===== src/rtl/breath_led_pwm.sv =====
// Multi-channel breathing-LED driver: prescaled PWM whose duty follows a shared
// triangle envelope, with per-channel phase offset and off/on/breath/blink modes.
module breath_led_pwm #(
   parameter int CH_NUM     = 4,
   parameter int PWM_BITS   = 8,
   parameter int PRESCALE   = 100,
   parameter int PHASE_STEP = 128
) (
   input  logic                clk,
   input  logic                rst,
   input  logic                en,
   input  logic [7:0]          speed,
   input  logic [2*CH_NUM-1:0] mode,
   output logic [CH_NUM-1:0]   led,
   output logic                cycle_done
);

   localparam int PRE_W = (PRESCALE > 1) ? $clog2(PRESCALE) : 1;
   localparam int PH_W  = PWM_BITS + 1;
   localparam logic [PRE_W-1:0] PRE_LAST = PRE_W'(PRESCALE - 1);

   logic [PRE_W-1:0]    pre_cnt;
   logic [PWM_BITS-1:0] pwm_cnt;
   logic [7:0]          speed_cnt;
   logic [PH_W-1:0]     phase;
   logic                tick;
   logic                period_end;
   logic                step;
   logic                wrap;
   logic [CH_NUM-1:0]   led_next;

   assign tick       = (pre_cnt == PRE_LAST);
   assign period_end = tick && (pwm_cnt == '1);
   // >= rather than == so that lowering speed below the count steps at once
   assign step       = period_end && (speed_cnt >= speed);
   assign wrap       = step && (phase == '1);

   for (genvar i = 0; i < CH_NUM; i++) begin : g_ch
      localparam logic [PH_W-1:0] OFFSET = PH_W'(i * PHASE_STEP);
      logic [PH_W-1:0]     pos;
      logic [PWM_BITS-1:0] duty;
      logic [1:0]          ch_mode;

      assign pos     = phase + OFFSET;
      // upper half of the envelope mirrors the lower half to form the triangle
      assign duty    = pos[PWM_BITS] ? ~pos[PWM_BITS-1:0] : pos[PWM_BITS-1:0];
      assign ch_mode = mode[2*i +: 2];
      assign led_next[i] = ((ch_mode == 2'b01))
                         | ((ch_mode == 2'b10) && (pwm_cnt < duty))
                         | ((ch_mode == 2'b11) && pos[PWM_BITS]);
   end

   always_ff @(posedge clk) begin
      if (rst || !en) begin
         pre_cnt    <= '0;
         pwm_cnt    <= '0;
         speed_cnt  <= '0;
         phase      <= '0;
         led        <= '0;
         cycle_done <= 1'b0;
      end else begin
         pre_cnt <= tick ? '0 : pre_cnt + PRE_W'(1);
         if (tick)
            pwm_cnt <= pwm_cnt + PWM_BITS'(1);
         if (period_end)
            speed_cnt <= step ? '0 : speed_cnt + 8'd1;
         if (step)
            phase <= phase + PH_W'(1);
         led        <= led_next;
         cycle_done <= wrap;
      end
   end

endmodule


===== config.mk =====
export PLATFORM = ihp-sg13g2
export DESIGN_NAME = breath_led_pwm
export DESIGN_NICKNAME = d
export VERILOG_FILES = /design/src/rtl/breath_led_pwm.sv
export SDC_FILE = /design/constraint.sdc
export NUM_CORES = 1
export LEC_CHECK = 0
export ABC_AREA = 1
export BUFFER_PORTS_ARGS = -buffer_cell sg13g2_buf_2
export CELL_PAD_IN_SITES_DETAIL_PLACEMENT = 1
export CELL_PAD_IN_SITES_GLOBAL_PLACEMENT = 1
export CORE_MARGIN = 20
export CORE_UTILIZATION = 51
export CTS_BUF_LIST = sg13g2_buf_4
export DETAILED_ROUTE_END_ITERATION = 6
export PLACE_DENSITY = 0.95
export SYNTH_ARGS = -nofsm -noshare
export SYNTH_HDL_FRONTEND = slang
export SYNTH_SLANG_ARGS = --single-unit

===== constraint.sdc =====
create_clock -name clk -period 4 [get_ports clk]
set_input_delay 0.4 -clock clk [delete_from_list [all_inputs] [get_ports clk]]
set_output_delay 0.4 -clock clk [all_outputs]
set_load 0.03 [all_outputs]

==> run_summary.xml, run 1 <==
<?xml version="1.0" encoding="UTF-8"?>
<metrics>
  <group name="clock_tree">
    <metric name="clk_pin_slew_worst_paths" unit="ns">0.04</metric>
    <metric name="cts-htree-levels" unit="">3</metric>
    <metric name="clockRootBuffer" unit="">buf_4</metric>
    <metric name="cts.sinks" unit="">37</metric>
    <metric name="ctsHoldBuffers" unit="">0</metric>
    <metric name="post_cts_resize_count" unit="">0</metric>
    <metric name="cts_tree" unit="">built</metric>
    <metric name="clock_latency" unit="ns">0.23</metric>
    <metric name="clk_path_buf_depth" unit="">2</metric>
    <metric name="cts_buffers" unit="">9</metric>
    <metric name="post-cts-setup-buffer-count" unit="">0</metric>
  </group>
  <group name="worst_setup_path">
    <metric name="critPathKind" unit="">flop to flop</metric>
    <metric name="critical_path.startpoint_type" unit="">flop</metric>
    <metric name="required_time_at_the_endpoint_of_the_critical_path" unit="ns">4.05</metric>
    <metric name="critical_path_arrival" unit="ns">1.78</metric>
    <metric name="worstPathMaxFanout" unit="">6</metric>
    <metric name="worst_setup_path_end_kind" unit="">flop</metric>
  </group>
  <group name="floorplanning">
    <metric name="nWellTaps" unit="">0</metric>
    <metric name="row_count" unit="">24</metric>
    <metric name="design.die.area" unit="sq mm">0.0183</metric>
    <metric name="design.portCount" unit="">24</metric>
    <metric name="die_x" unit="um">135</metric>
    <metric name="core_footprint" unit="sq mm">0.00862</metric>
    <metric name="die_h" unit="um">135</metric>
    <metric name="starting_utilization_of_the_core_area" unit="%">53.7</metric>
  </group>
  <group name="power_and_ir_drop">
    <metric name="power.static_leakage" unit="nW">167</metric>
    <metric name="seqPwrFrac" unit="%">71.3</metric>
    <metric name="p_int" unit="mW">0.596</metric>
    <metric name="power.share.switching" unit="%">15.5</metric>
    <metric name="power.switching" unit="mW">0.109</metric>
    <metric name="share_clk_of_total_power" unit="%">25.1</metric>
    <metric name="pwr_density_cell" unit="mW/mm^2">135</metric>
    <metric name="power.share.combinational" unit="%">3.6</metric>
    <metric name="max-vdd-ir-drop" unit="mV">1.28</metric>
  </group>
  <group name="timing">
    <metric name="setup-tns-final" unit="ns">0</metric>
    <metric name="fmax" unit="MHz">580</metric>
    <metric name="report.final.setup_viol" unit="">0</metric>
    <metric name="maxSlewViolCount" unit="">0</metric>
    <metric name="max_fanout_violation_count" unit="">0</metric>
    <metric name="rsz0062_at_grt" unit="">no</metric>
    <metric name="finalCritPeriodShare" unit="%">43.1</metric>
    <metric name="fin_skew" unit="ns">0.00894</metric>
    <metric name="hold_violations" unit="">0</metric>
    <metric name="slew_headroom" unit="%">87.6</metric>
    <metric name="worst_pin_slew" unit="ns">0.310</metric>
    <metric name="finalCriticalPeriod" unit="ns">1.72</metric>
  </group>
  <group name="grt">
    <metric name="grt_overflow" unit="">0</metric>
    <metric name="grt_max_degree" unit="">9</metric>
    <metric name="first_pass_grt_wire_length" unit="mm">15.6</metric>
    <metric name="initial_antenna_violation_count" unit="">0</metric>
    <metric name="grt_pass1_vias" unit="">2618</metric>
    <metric name="grt_util_all_layers" unit="%">7.59</metric>
  </group>
  <group name="placed_design">
    <metric name="buffer_ports.inserted" unit="">23</metric>
    <metric name="finalWeightedCongestion" unit="">0.491</metric>
    <metric name="place.detailed.hpwl" unit="mm">7.87</metric>
  </group>
  <group name="cells_and_area">
    <metric name="final_nets" unit="">462</metric>
    <metric name="final_layout_size_suffix_gt1_share" unit="%">11.0</metric>
    <metric name="final_standard_cell_utilization_of_the_core" unit="%">60.6</metric>
    <metric name="areaGrowthSynthToFinish" unit="%">12.9</metric>
    <metric name="n_antenna_cell" unit="">0</metric>
  </group>
  <group name="drt">
    <metric name="wirelength" unit="mm">9.56</metric>
    <metric name="drcViolationCount" unit="">0</metric>
    <metric name="detailroute.wirelength.metal3" unit="mm">3.99</metric>
    <metric name="wl_per_cell" unit="um">21.5</metric>
    <metric name="detail_route.iter0.violations" unit="">75</metric>
    <metric name="total_routed_wire_length_on_the_metal2_layer" unit="mm">5.46</metric>
    <metric name="route.metal4.wl" unit="um">111</metric>
    <metric name="vias" unit="">2460</metric>
    <metric name="drtAntennaViolNets" unit="">0</metric>
    <metric name="routed_via_density" unit="">5.54</metric>
    <metric name="detailedRoute.firstPassIterationCount" unit="">4</metric>
  </group>
  <group name="synth">
    <metric name="cell_area_after_technology_mapping" unit="sq mm">0.00463</metric>
    <metric name="yosys.cell_count.top_type" unit="">nand2_1</metric>
    <metric name="synth.avg_cell_area" unit="sq um">12.5</metric>
    <metric name="synth.area.top_cells" unit="">dfrbpq_1, nand2_1, nor2_1</metric>
    <metric name="register_bit_total_from_synthesis" unit="">37</metric>
    <metric name="synth_top_cell_area_share" unit="%">39.1</metric>
    <metric name="synthDistinctLibCells" unit="">28</metric>
    <metric name="synth_area_leader_cell" unit="">dfrbpq_1</metric>
    <metric name="sequential_fraction_of_the_synthesis_area" unit="%">39.1</metric>
    <metric name="synthCells" unit="">372</metric>
    <metric name="synthTopCellsByCount" unit="">nand2_1, inv_1, nor2_1</metric>
    <metric name="postSynth.topFlopCell" unit="">dfrbpq_1</metric>
    <metric name="synthesis.yosys.warnings" unit="">1</metric>
  </group>
  <group name="min_path">
    <metric name="hp-class" unit="">flop to flop</metric>
  </group>
  <group name="run">
    <metric name="max_cap_viol_count" unit="">0</metric>
  </group>
  <group name="run_status">
    <metric name="run_status" unit="">finished clean</metric>
  </group>
</metrics>
## sequential cells by signal (all words and copies together), names as in the netlist
| signal | flops |
|---|---|
| speed_cnt | 8 |
| cycle_done | 1 |
| pwm_cnt | 8 |
| phase | 9 |
| pre_cnt | 7 |
| led | 4 |
## critical path, cell delays in order (launching register included)
cell and delay (ns):
dfrbpq_1 0.21, nand2_2 0.07, inv_2 0.05, nand3_1 0.06, nand2b_2 0.16, nor3_2 0.15, nand2_2 0.10, nor3_2 0.18
nand2_1 0.10, nor2_1 0.13, nand2_2 0.15, nor4_1 0.19
## final cells by class
| class | instances | area (sq um) |
|---|---|---|
| inverters | 60 | 332 |
| flip-flops and latches | 37 | 1810 |
| tie cells | 37 | 269 |
| clock inverters | 3 | 16.3 |
| fillers | 703 | 3390 |
| clock buffers | 9 | 131 |
| repair buffers | 30 | 259 |
| multi-input cells | 268 | 2410 |
## power by group through the flow
| stage | logic, mW | clock network (mW) | registers, mW |
|---|---|---|---|
| 6_report | 0.0257 | 0.177 | 0.503 |
| 3_3_place_gp | 0.0242 | 0 | 0.509 |
| 3_5_place_dp | 0.0248 | 0 | 0.509 |
| 2_1_floorplan | 0.0119 | 0 | 0.510 |
| 4_1_cts | 0.0249 | 0.179 | 0.503 |
| 5_1_grt | 0.0288 | 0.191 | 0.502 |
## layout by cell type (no fill, tap or decap)
cell type  instances
nand2_1           77
inv_1             60
nor2_1            54
dfrbpq_1          37
tiehi             37
nor3_1            25
buf_2             23
nand3_1           18
o21ai_1           17
a22oi_1           16
a21oi_1           16
xnor2_1           16
buf_4              9
nand2_2            7
buf_1              7
nor3_2             4
nor4_1             4
inv_2              3
xor2_1             3
nor2b_1            2
and3_1             2
and2_1             2
nand2b_2           1
nor4_2             1
nand3b_1           1
a21o_1             1
nor2_2             1
## per-stage QoR
step                      setup slack (ns)  std cells  instance area (sq um)  hold slack (ns)  power [mW]
after floorplan                       2.70        408                   4890            0.258       0.522
after global placement                2.40        432                   5080            0.269       0.533
after detailed placement              2.31        432                   5080            0.275       0.534
after CTS                             2.28        444                   5230            0.287       0.706
after global routing                  2.15        444                   5230            0.304       0.722
final                                 2.28        444                   5230            0.284       0.705
## metal layers
layer	part of all wire (%)	track usage [%]	vias up
Metal1	-	-	1329
Metal2	57	20.0	1109
Metal3	42	11.4	22
Metal4	1.2	0	0
Metal5	0	0	-
## final timing paths
| path | depth (start not counted) | from | slack, ns | endpoint |
|---|---|---|---|---|
| setup reg to reg | 11 | pre_cnt[0]$_SDFF_PP0_ | 2.28 | cycle_done$_SDFF_PP0_ |
| setup / recovery | 11 | pre_cnt[0]$_SDFF_PP0_ | 2.28 | cycle_done$_SDFF_PP0_ |
| hold reg to reg | 1 | pre_cnt[0]$_SDFF_PP0_ | 0.28 | pre_cnt[0]$_SDFF_PP0_ |
| hold / removal | 1 | pre_cnt[0]$_SDFF_PP0_ | 0.28 | pre_cnt[0]$_SDFF_PP0_ |
## kinds of logic (layout without fill, tap and decap cells)
family,Yosys count,in the layout,share of synthesized area (%)
simple gates,199,199,35.6
buf+inv,66,102,8.70
compound gates,50,50,10.5
flops,37,37,39.1
xor+xnor,19,19,5.95
other cells,1,37,0.157
Note: power is estimated with default switching activity, not from simulation.
==> run 2, diff against run 1 <==
Settings changed: ABC_AREA 1 to 0, CORE_UTILIZATION 51 to 48, PLACE_DENSITY 0.95 to 0.93.
Clock period 4 ns to 1.7 ns, I/O delays scaled along.
==> run_summary.xml, run 2 <==
<?xml version="1.0" encoding="UTF-8"?>
<metrics>
  <group name="run_status">
    <metric name="run_status" unit="">finished clean</metric>
  </group>
  <group name="worst_setup_path">
    <metric name="critical_path_arrival" unit="ns">1.79</metric>
    <metric name="worst_setup_path_end_kind" unit="">flop</metric>
    <metric name="required_time_at_the_endpoint_of_the_critical_path" unit="ns">1.82</metric>
    <metric name="worstPathMaxFanout" unit="">4</metric>
    <metric name="critPathKind" unit="">flop to flop</metric>
    <metric name="critical_path.startpoint_type" unit="">flop</metric>
  </group>
  <group name="placed_design">
    <metric name="place.detailed.hpwl" unit="mm">8.42</metric>
    <metric name="buffer_ports.inserted" unit="">23</metric>
    <metric name="finalWeightedCongestion" unit="">0.490</metric>
    <metric name="placed_cell_area" unit="sq mm">0.00558</metric>
  </group>
  <group name="cells_and_area">
    <metric name="layout_common_cells" unit="">nor2_1, buf_1, tiehi, dfrbpq_1, inv_1</metric>
    <metric name="max_flop_register" unit="">phase</metric>
    <metric name="n_antenna_cell" unit="">0</metric>
    <metric name="areaGrowthSynthToFinish" unit="%">16.2</metric>
    <metric name="largest_reg_flops" unit="">9</metric>
    <metric name="final_nets" unit="">493</metric>
    <metric name="top_regs" unit="">phase x9, pwm_cnt x8, speed_cnt x8</metric>
    <metric name="final_layout_size_suffix_gt1_share" unit="%">10.9</metric>
    <metric name="fillers" unit="">759</metric>
    <metric name="final_standard_cell_utilization_of_the_core" unit="%">58.6</metric>
    <metric name="final_common_cell" unit="">nor2_1</metric>
    <metric name="post-route-cell-area" unit="sq mm">0.00589</metric>
  </group>
  <group name="drt">
    <metric name="drcViolationCount" unit="">0</metric>
    <metric name="routed_via_density" unit="">6.01</metric>
    <metric name="wl_per_cell" unit="um">23.7</metric>
    <metric name="vias" unit="">2854</metric>
    <metric name="detailroute.wirelength.metal3" unit="mm">4.27</metric>
    <metric name="detail_route.iter0.violations" unit="">198</metric>
    <metric name="total_routed_wire_length_on_the_metal2_layer" unit="mm">6.69</metric>
    <metric name="drtAntennaViolNets" unit="">0</metric>
    <metric name="route.metal4.wl" unit="um">276</metric>
    <metric name="detailedRoute.firstPassIterationCount" unit="">4</metric>
    <metric name="wirelength" unit="mm">11.2</metric>
  </group>
  <group name="clock_tree">
    <metric name="clock_latency" unit="ns">0.23</metric>
    <metric name="ctsHoldBuffers" unit="">0</metric>
    <metric name="cts_tree" unit="">built</metric>
    <metric name="clk_path_buf_depth" unit="">2</metric>
    <metric name="cts.sinks" unit="">37</metric>
    <metric name="clk_pin_slew_worst_paths" unit="ns">0.04</metric>
    <metric name="cts-htree-levels" unit="">3</metric>
    <metric name="cts_buffers" unit="">9</metric>
    <metric name="clockRootBuffer" unit="">buf_4</metric>
  </group>
  <group name="grt">
    <metric name="initial_antenna_violation_count" unit="">0</metric>
    <metric name="grt_pass1_vias" unit="">2819</metric>
    <metric name="first_pass_grt_wire_length" unit="mm">17.5</metric>
    <metric name="grt_overflow" unit="">0</metric>
    <metric name="grt_max_degree" unit="">9</metric>
    <metric name="grt_util_all_layers" unit="%">7.59</metric>
  </group>
  <group name="synth">
    <metric name="synth.area.top_cells" unit="">dfrbpq_1, nor2_1, xnor2_1</metric>
    <metric name="synth_top_cell_area_share" unit="%">35.7</metric>
    <metric name="synthTopCellsByCount" unit="">nor2_1, dfrbpq_1, o21ai_1</metric>
    <metric name="largest_family_of_logic_cells_by_synthesized_area" unit="">simple AND/OR/NAND/NOR gates</metric>
    <metric name="register_bit_total_from_synthesis" unit="">37</metric>
    <metric name="yosys.cell_count.top_type" unit="">nor2_1</metric>
    <metric name="sequential_fraction_of_the_synthesis_area" unit="%">35.7</metric>
    <metric name="yosys.area_share.simple" unit="%">30.3</metric>
    <metric name="yosys.area_share.xor_xnor" unit="%">10.0</metric>
    <metric name="synth_compound_area_share" unit="%">16.5</metric>
    <metric name="synthDistinctLibCells" unit="">33</metric>
    <metric name="synth_area_leader_cell" unit="">dfrbpq_1</metric>
    <metric name="synth.mux.area_fraction" unit="%">0.716</metric>
    <metric name="synthesis.yosys.warnings" unit="">1</metric>
    <metric name="cell_area_after_technology_mapping" unit="sq mm">0.00507</metric>
    <metric name="synth.avg_cell_area" unit="sq um">13.5</metric>
    <metric name="postSynth.topFlopCell" unit="">dfrbpq_1</metric>
    <metric name="synthCells" unit="">376</metric>
  </group>
  <group name="floorplanning">
    <metric name="starting_utilization_of_the_core_area" unit="%">50.5</metric>
    <metric name="die_h" unit="um">143</metric>
    <metric name="design.die.area" unit="sq mm">0.0204</metric>
    <metric name="design.portCount" unit="">24</metric>
    <metric name="die_x" unit="um">143</metric>
    <metric name="row_count" unit="">26</metric>
    <metric name="nWellTaps" unit="">0</metric>
    <metric name="core_footprint" unit="sq mm">0.0100</metric>
  </group>
  <group name="timing">
    <metric name="fin_skew" unit="ns">0.00595</metric>
    <metric name="finalHoldWorstSlack" unit="ns">0.159</metric>
    <metric name="max_fanout_violation_count" unit="">0</metric>
    <metric name="fmax" unit="MHz">596</metric>
    <metric name="worst_pin_slew" unit="ns">0.275</metric>
    <metric name="finalCritPeriodShare" unit="%">98.7</metric>
    <metric name="report.final.setup_viol" unit="">0</metric>
    <metric name="finalCriticalPeriod" unit="ns">1.68</metric>
    <metric name="maxSlewViolCount" unit="">0</metric>
    <metric name="hold_violations" unit="">0</metric>
    <metric name="slew_headroom" unit="%">89.0</metric>
    <metric name="setup-tns-final" unit="ns">0</metric>
  </group>
  <group name="run">
    <metric name="max_cap_viol_count" unit="">0</metric>
  </group>
  <group name="power_and_ir_drop">
    <metric name="max-vdd-ir-drop" unit="mV">4.22</metric>
    <metric name="power.static_leakage" unit="nW">223</metric>
    <metric name="pwr_density_cell" unit="mW/mm^2">283</metric>
  </group>
  <group name="min_path">
    <metric name="hp-class" unit="">primary input to flop</metric>
  </group>
</metrics>
run 2: cell count changes in the layout (fill, tap and decap cells not counted), sizes merged, moves of 8 or more:
cell    change
nor3       -14
buf        +41
inv        -32
nand4      +14
nand2b     +11
a21o        +8
xnor2      +10
o21ai      +13
nand2      -63
a21oi      +12
run 2: cell families (layout without fill, tap and decap cells):
family / count (synthesis) / in the layout
AND/OR/NAND/NOR: 170 / 170
AO/OA/AOI/OAI: 83 / 83
buffers and inverters: 48 / 111
flip-flops: 37 / 37
XOR/XNOR: 35 / 35
multiplexers: 2 / 2
other: 1 / 37
run 2: timing repair:
action / in CTS / in global routing
setup endpoints to repair: 9 / 16
cloned: 0 / 0
setup buffers: 4 / 13
pin swaps: 5 / 13
resized for setup: 2 / 4
run 2: per-stage QoR:
step,total power [mW],cells,setup slack [ns]
finish,1.66,475,0.0223
global route,1.71,475,-0.134
CTS,1.67,462,0.00892
detailed placement,1.26,446,-0.0410
global placement,1.26,446,0.0671
floorplan,1.23,412,0.123
run 2: report_power, final:
part | internal, mW | switching (mW)
Clock | 0.199 | 0.212
Combinational | 0.0235 | 0.0455
Sequential | 1.18 | 0.00197
Total | 1.41 | 0.259
run 2: cell type report:
cell class	instances	area, sq um	area share (%)
Multi-Input combinational cell	290	2930	49.8
Tie cell	37	269	4.56
Sequential cell	37	1820	30.9
Clock buffer	9	131	2.22
Clock inverter	3	16.3	0.277
Timing Repair Buffer	71	572	9.70
Inverter	28	152	2.59
run 2: critical path: stages, from the launching register on:
cell and delay (ns):
dfrbpq_1 0.20, nand4_1 0.20, nor4_2 0.16, nand2_2 0.11, nor3_2 0.14, buf_1 0.12
inv_1 0.05, o21ai_1 0.20, buf_1 0.13, nand3_1 0.10, mux2_1 0.16
run 2: worst paths after layout:
path	start	endpoint	slack, ns	cells past startpoint
worst max register to register	pre_cnt[6]$_SDFF_PP0_	phase[7]$_SDFFE_PP0P_	0.02	10
worst min register to register	pre_cnt[0]$_SDFF_PP0_	pre_cnt[0]$_SDFF_PP0_	0.28	1
worst max-delay path	pre_cnt[6]$_SDFF_PP0_	phase[7]$_SDFFE_PP0P_	0.02	10
worst min-delay path	mode[7]	led[3]$_SDFF_PP0_	0.16	3
run 2: layer usage:
layer	vias to the layer above	GRT usage, %	part of all wire [%]
Metal5	-	0	0
Metal4	0	0	2.5
Metal3	54	10.3	38
Metal2	1320	21.5	60
Metal1	1480	-	-
==> run 3, diff against run 2 <==
Settings changed: PLACE_DENSITY 0.93 to 0.88.
==> run_summary.xml, run 3 (synthesis gave the netlist of run 2 again) <==
<?xml version="1.0" encoding="UTF-8"?>
<metrics>
  <group name="clock_tree">
    <metric name="clockRootBuffer" unit="">buf_4</metric>
    <metric name="clock_latency" unit="ns">0.23</metric>
    <metric name="clk_path_buf_depth" unit="">2</metric>
    <metric name="cts_tree" unit="">built</metric>
    <metric name="clk_pin_slew_worst_paths" unit="ns">0.05</metric>
    <metric name="cts-htree-levels" unit="">3</metric>
    <metric name="cts_buffers" unit="">9</metric>
    <metric name="cts.sinks" unit="">37</metric>
  </group>
  <group name="drt">
    <metric name="detailedRoute.firstPassIterationCount" unit="">4</metric>
    <metric name="drtAntennaViolNets" unit="">0</metric>
    <metric name="route.metal4.wl" unit="um">399</metric>
    <metric name="total_routed_wire_length_on_the_metal2_layer" unit="mm">6.31</metric>
    <metric name="routed_via_density" unit="">5.79</metric>
    <metric name="wl_per_cell" unit="um">23.0</metric>
    <metric name="detailroute.wirelength.metal3" unit="mm">4.10</metric>
    <metric name="detail_route.iter0.violations" unit="">207</metric>
    <metric name="vias" unit="">2723</metric>
    <metric name="drcViolationCount" unit="">0</metric>
    <metric name="wirelength" unit="mm">10.8</metric>
  </group>
  <group name="cells_and_area">
    <metric name="top_regs" unit="">phase x9, pwm_cnt x8, speed_cnt x8</metric>
    <metric name="max_flop_register" unit="">phase</metric>
    <metric name="areaGrowthSynthToFinish" unit="%">15.2</metric>
    <metric name="fillers" unit="">739</metric>
    <metric name="finished_layout_cells" unit="">470</metric>
    <metric name="n_antenna_cell" unit="">0</metric>
    <metric name="regArea" unit="sq mm">0.00182</metric>
    <metric name="final_nets" unit="">488</metric>
    <metric name="multiInputGateArea" unit="sq mm">0.00293</metric>
    <metric name="final_common_cell" unit="">nor2_1</metric>
    <metric name="final_layout_size_suffix_gt1_share" unit="%">11.3</metric>
    <metric name="layout_common_cells" unit="">nor2_1, tiehi, buf_1, dfrbpq_1, inv_1</metric>
    <metric name="largest_reg_flops" unit="">9</metric>
  </group>
  <group name="placed_design">
    <metric name="place.detailed.hpwl" unit="mm">8.45</metric>
    <metric name="place.detailed.instances" unit="">446</metric>
    <metric name="finalWeightedCongestion" unit="">0.490</metric>
    <metric name="buffer_ports.inserted" unit="">23</metric>
  </group>
  <group name="floorplanning">
    <metric name="die_h" unit="um">143</metric>
    <metric name="die_x" unit="um">143</metric>
    <metric name="design.portCount" unit="">24</metric>
    <metric name="row_count" unit="">26</metric>
    <metric name="core_footprint" unit="sq mm">0.0100</metric>
    <metric name="starting_utilization_of_the_core_area" unit="%">50.5</metric>
    <metric name="nWellTaps" unit="">0</metric>
    <metric name="design.die.area" unit="sq mm">0.0204</metric>
  </group>
  <group name="timing">
    <metric name="worst_pin_slew" unit="ns">0.255</metric>
    <metric name="report.final.setup_viol" unit="">0</metric>
    <metric name="finalCritPeriodShare" unit="%">95.7</metric>
    <metric name="fin_skew" unit="ns">0.00739</metric>
    <metric name="hold_violations" unit="">0</metric>
    <metric name="slew_headroom" unit="%">89.8</metric>
    <metric name="finalCriticalPeriod" unit="ns">1.63</metric>
    <metric name="fmax" unit="MHz">615</metric>
    <metric name="rsz0062_at_grt" unit="">yes</metric>
    <metric name="max_fanout_violation_count" unit="">0</metric>
    <metric name="finalHoldWorstSlack" unit="ns">0.168</metric>
    <metric name="maxSlewViolCount" unit="">0</metric>
  </group>
  <group name="grt">
    <metric name="grt_util_all_layers" unit="%">7.45</metric>
    <metric name="initial_antenna_violation_count" unit="">0</metric>
    <metric name="grt_pass1_vias" unit="">2757</metric>
    <metric name="grt_overflow" unit="">0</metric>
    <metric name="grt_max_degree" unit="">9</metric>
    <metric name="first_pass_grt_wire_length" unit="mm">17.1</metric>
  </group>
  <group name="worst_setup_path">
    <metric name="required_time_at_the_endpoint_of_the_critical_path" unit="ns">1.79</metric>
    <metric name="worstPathMaxFanout" unit="">4</metric>
    <metric name="critical_path.startpoint_type" unit="">flop</metric>
    <metric name="critical_path_arrival" unit="ns">1.72</metric>
    <metric name="critPathKind" unit="">flop to flop</metric>
    <metric name="worst_setup_path_end_kind" unit="">flop</metric>
  </group>
  <group name="power_and_ir_drop">
    <metric name="share_clk_of_total_power" unit="%">24.3</metric>
    <metric name="power.share.switching" unit="%">15.1</metric>
    <metric name="max-vdd-ir-drop" unit="mV">3.05</metric>
    <metric name="power" unit="mW">1.66</metric>
    <metric name="seqPwrFrac" unit="%">71.6</metric>
    <metric name="power.static_leakage" unit="nW">231</metric>
    <metric name="pwr_density_cell" unit="mW/mm^2">283</metric>
    <metric name="power.share.combinational" unit="%">4.1</metric>
    <metric name="power.switching" unit="mW">0.250</metric>
    <metric name="p_int" unit="mW">1.41</metric>
  </group>
  <group name="min_path">
    <metric name="hp-class" unit="">primary input to flop</metric>
  </group>
  <group name="run_status">
    <metric name="run_status" unit="">finished clean</metric>
  </group>
  <group name="run">
    <metric name="max_cap_viol_count" unit="">0</metric>
  </group>
</metrics>
[run 3: cell count changes in the layout (fill, tap and decap cells not counted), sizes merged]
cell and change:
buf -5
[run 3: layout make-up]
cell class,instances,area share (%)
Clock inverter,3,0.279
Clock buffer,9,2.24
Inverter,28,2.61
Tie cell,37,4.59
Timing Repair Buffer,66,9.10
Multi-Input combinational cell,290,50.1
Sequential cell,37,31.1
[run 3: final timing paths]
check	to	cells after the start	from	slack, ns
setup / recovery	speed_cnt[7]$_SDFFE_PP0P_	10	pre_cnt[6]$_SDFF_PP0_	0.07
hold / removal	led[3]$_SDFF_PP0_	3	mode[7]	0.17
setup reg to reg	speed_cnt[7]$_SDFFE_PP0P_	10	pre_cnt[6]$_SDFF_PP0_	0.07
hold reg to reg	pre_cnt[0]$_SDFF_PP0_	1	pre_cnt[0]$_SDFF_PP0_	0.29
[run 3: critical path: stages, from the launching register on]
cell	delay, ns
dfrbpq_1	0.19
nand4_1	0.11
buf_2	0.11
nor4_2	0.17
nand2_2	0.10
nor3_2	0.13
and3_1	0.18
and4_2	0.22
nand3_1	0.10
xor2_1	0.12
nor2_1	0.06
[run 3: power by group through the flow]
| stage | Combinational (mW) | Clock, mW | Sequential [mW] |
|---|---|---|---|
| after detailed placement | 0.0662 | 0 | 1.20 |
| after CTS | 0.0666 | 0.421 | 1.18 |
| after global placement | 0.0638 | 0 | 1.20 |
| final | 0.0685 | 0.402 | 1.18 |
| after floorplan | 0.0325 | 0 | 1.20 |
| after global routing | 0.0774 | 0.456 | 1.18 |
[run 3: what timing repair did]
action / in CTS / in global routing
hold buffers: 0 / 0
resized for setup: 1 / 5
setup buffers: 4 / 8
endpoints found under the setup margin: 11 / 17
pin swaps: 3 / 8
[run 3: metrics by stage]
step	util (%)	worst slack, ns	cell area, sq um	setup TNS [ns]
after floorplan	-	0.123	5330	0
after CTS	57.4	0.0270	5770	0
after detailed placement	55.6	-0.0600	5580	-0.381
after global routing	58.2	-0.0484	5840	-0.103
final	58.2	0.0728	5840	0
after global placement	55.6	0.0603	5580	0
[run 3: per-layer routing]
| layer | global-route usage, % | share of wire [%] |
|---|---|---|
| Metal4 | 0 | 3.7 |
| Metal5 | 0 | 0.056 |
| Metal3 | 9.81 | 38 |
| Metal2 | 21.5 | 58 |
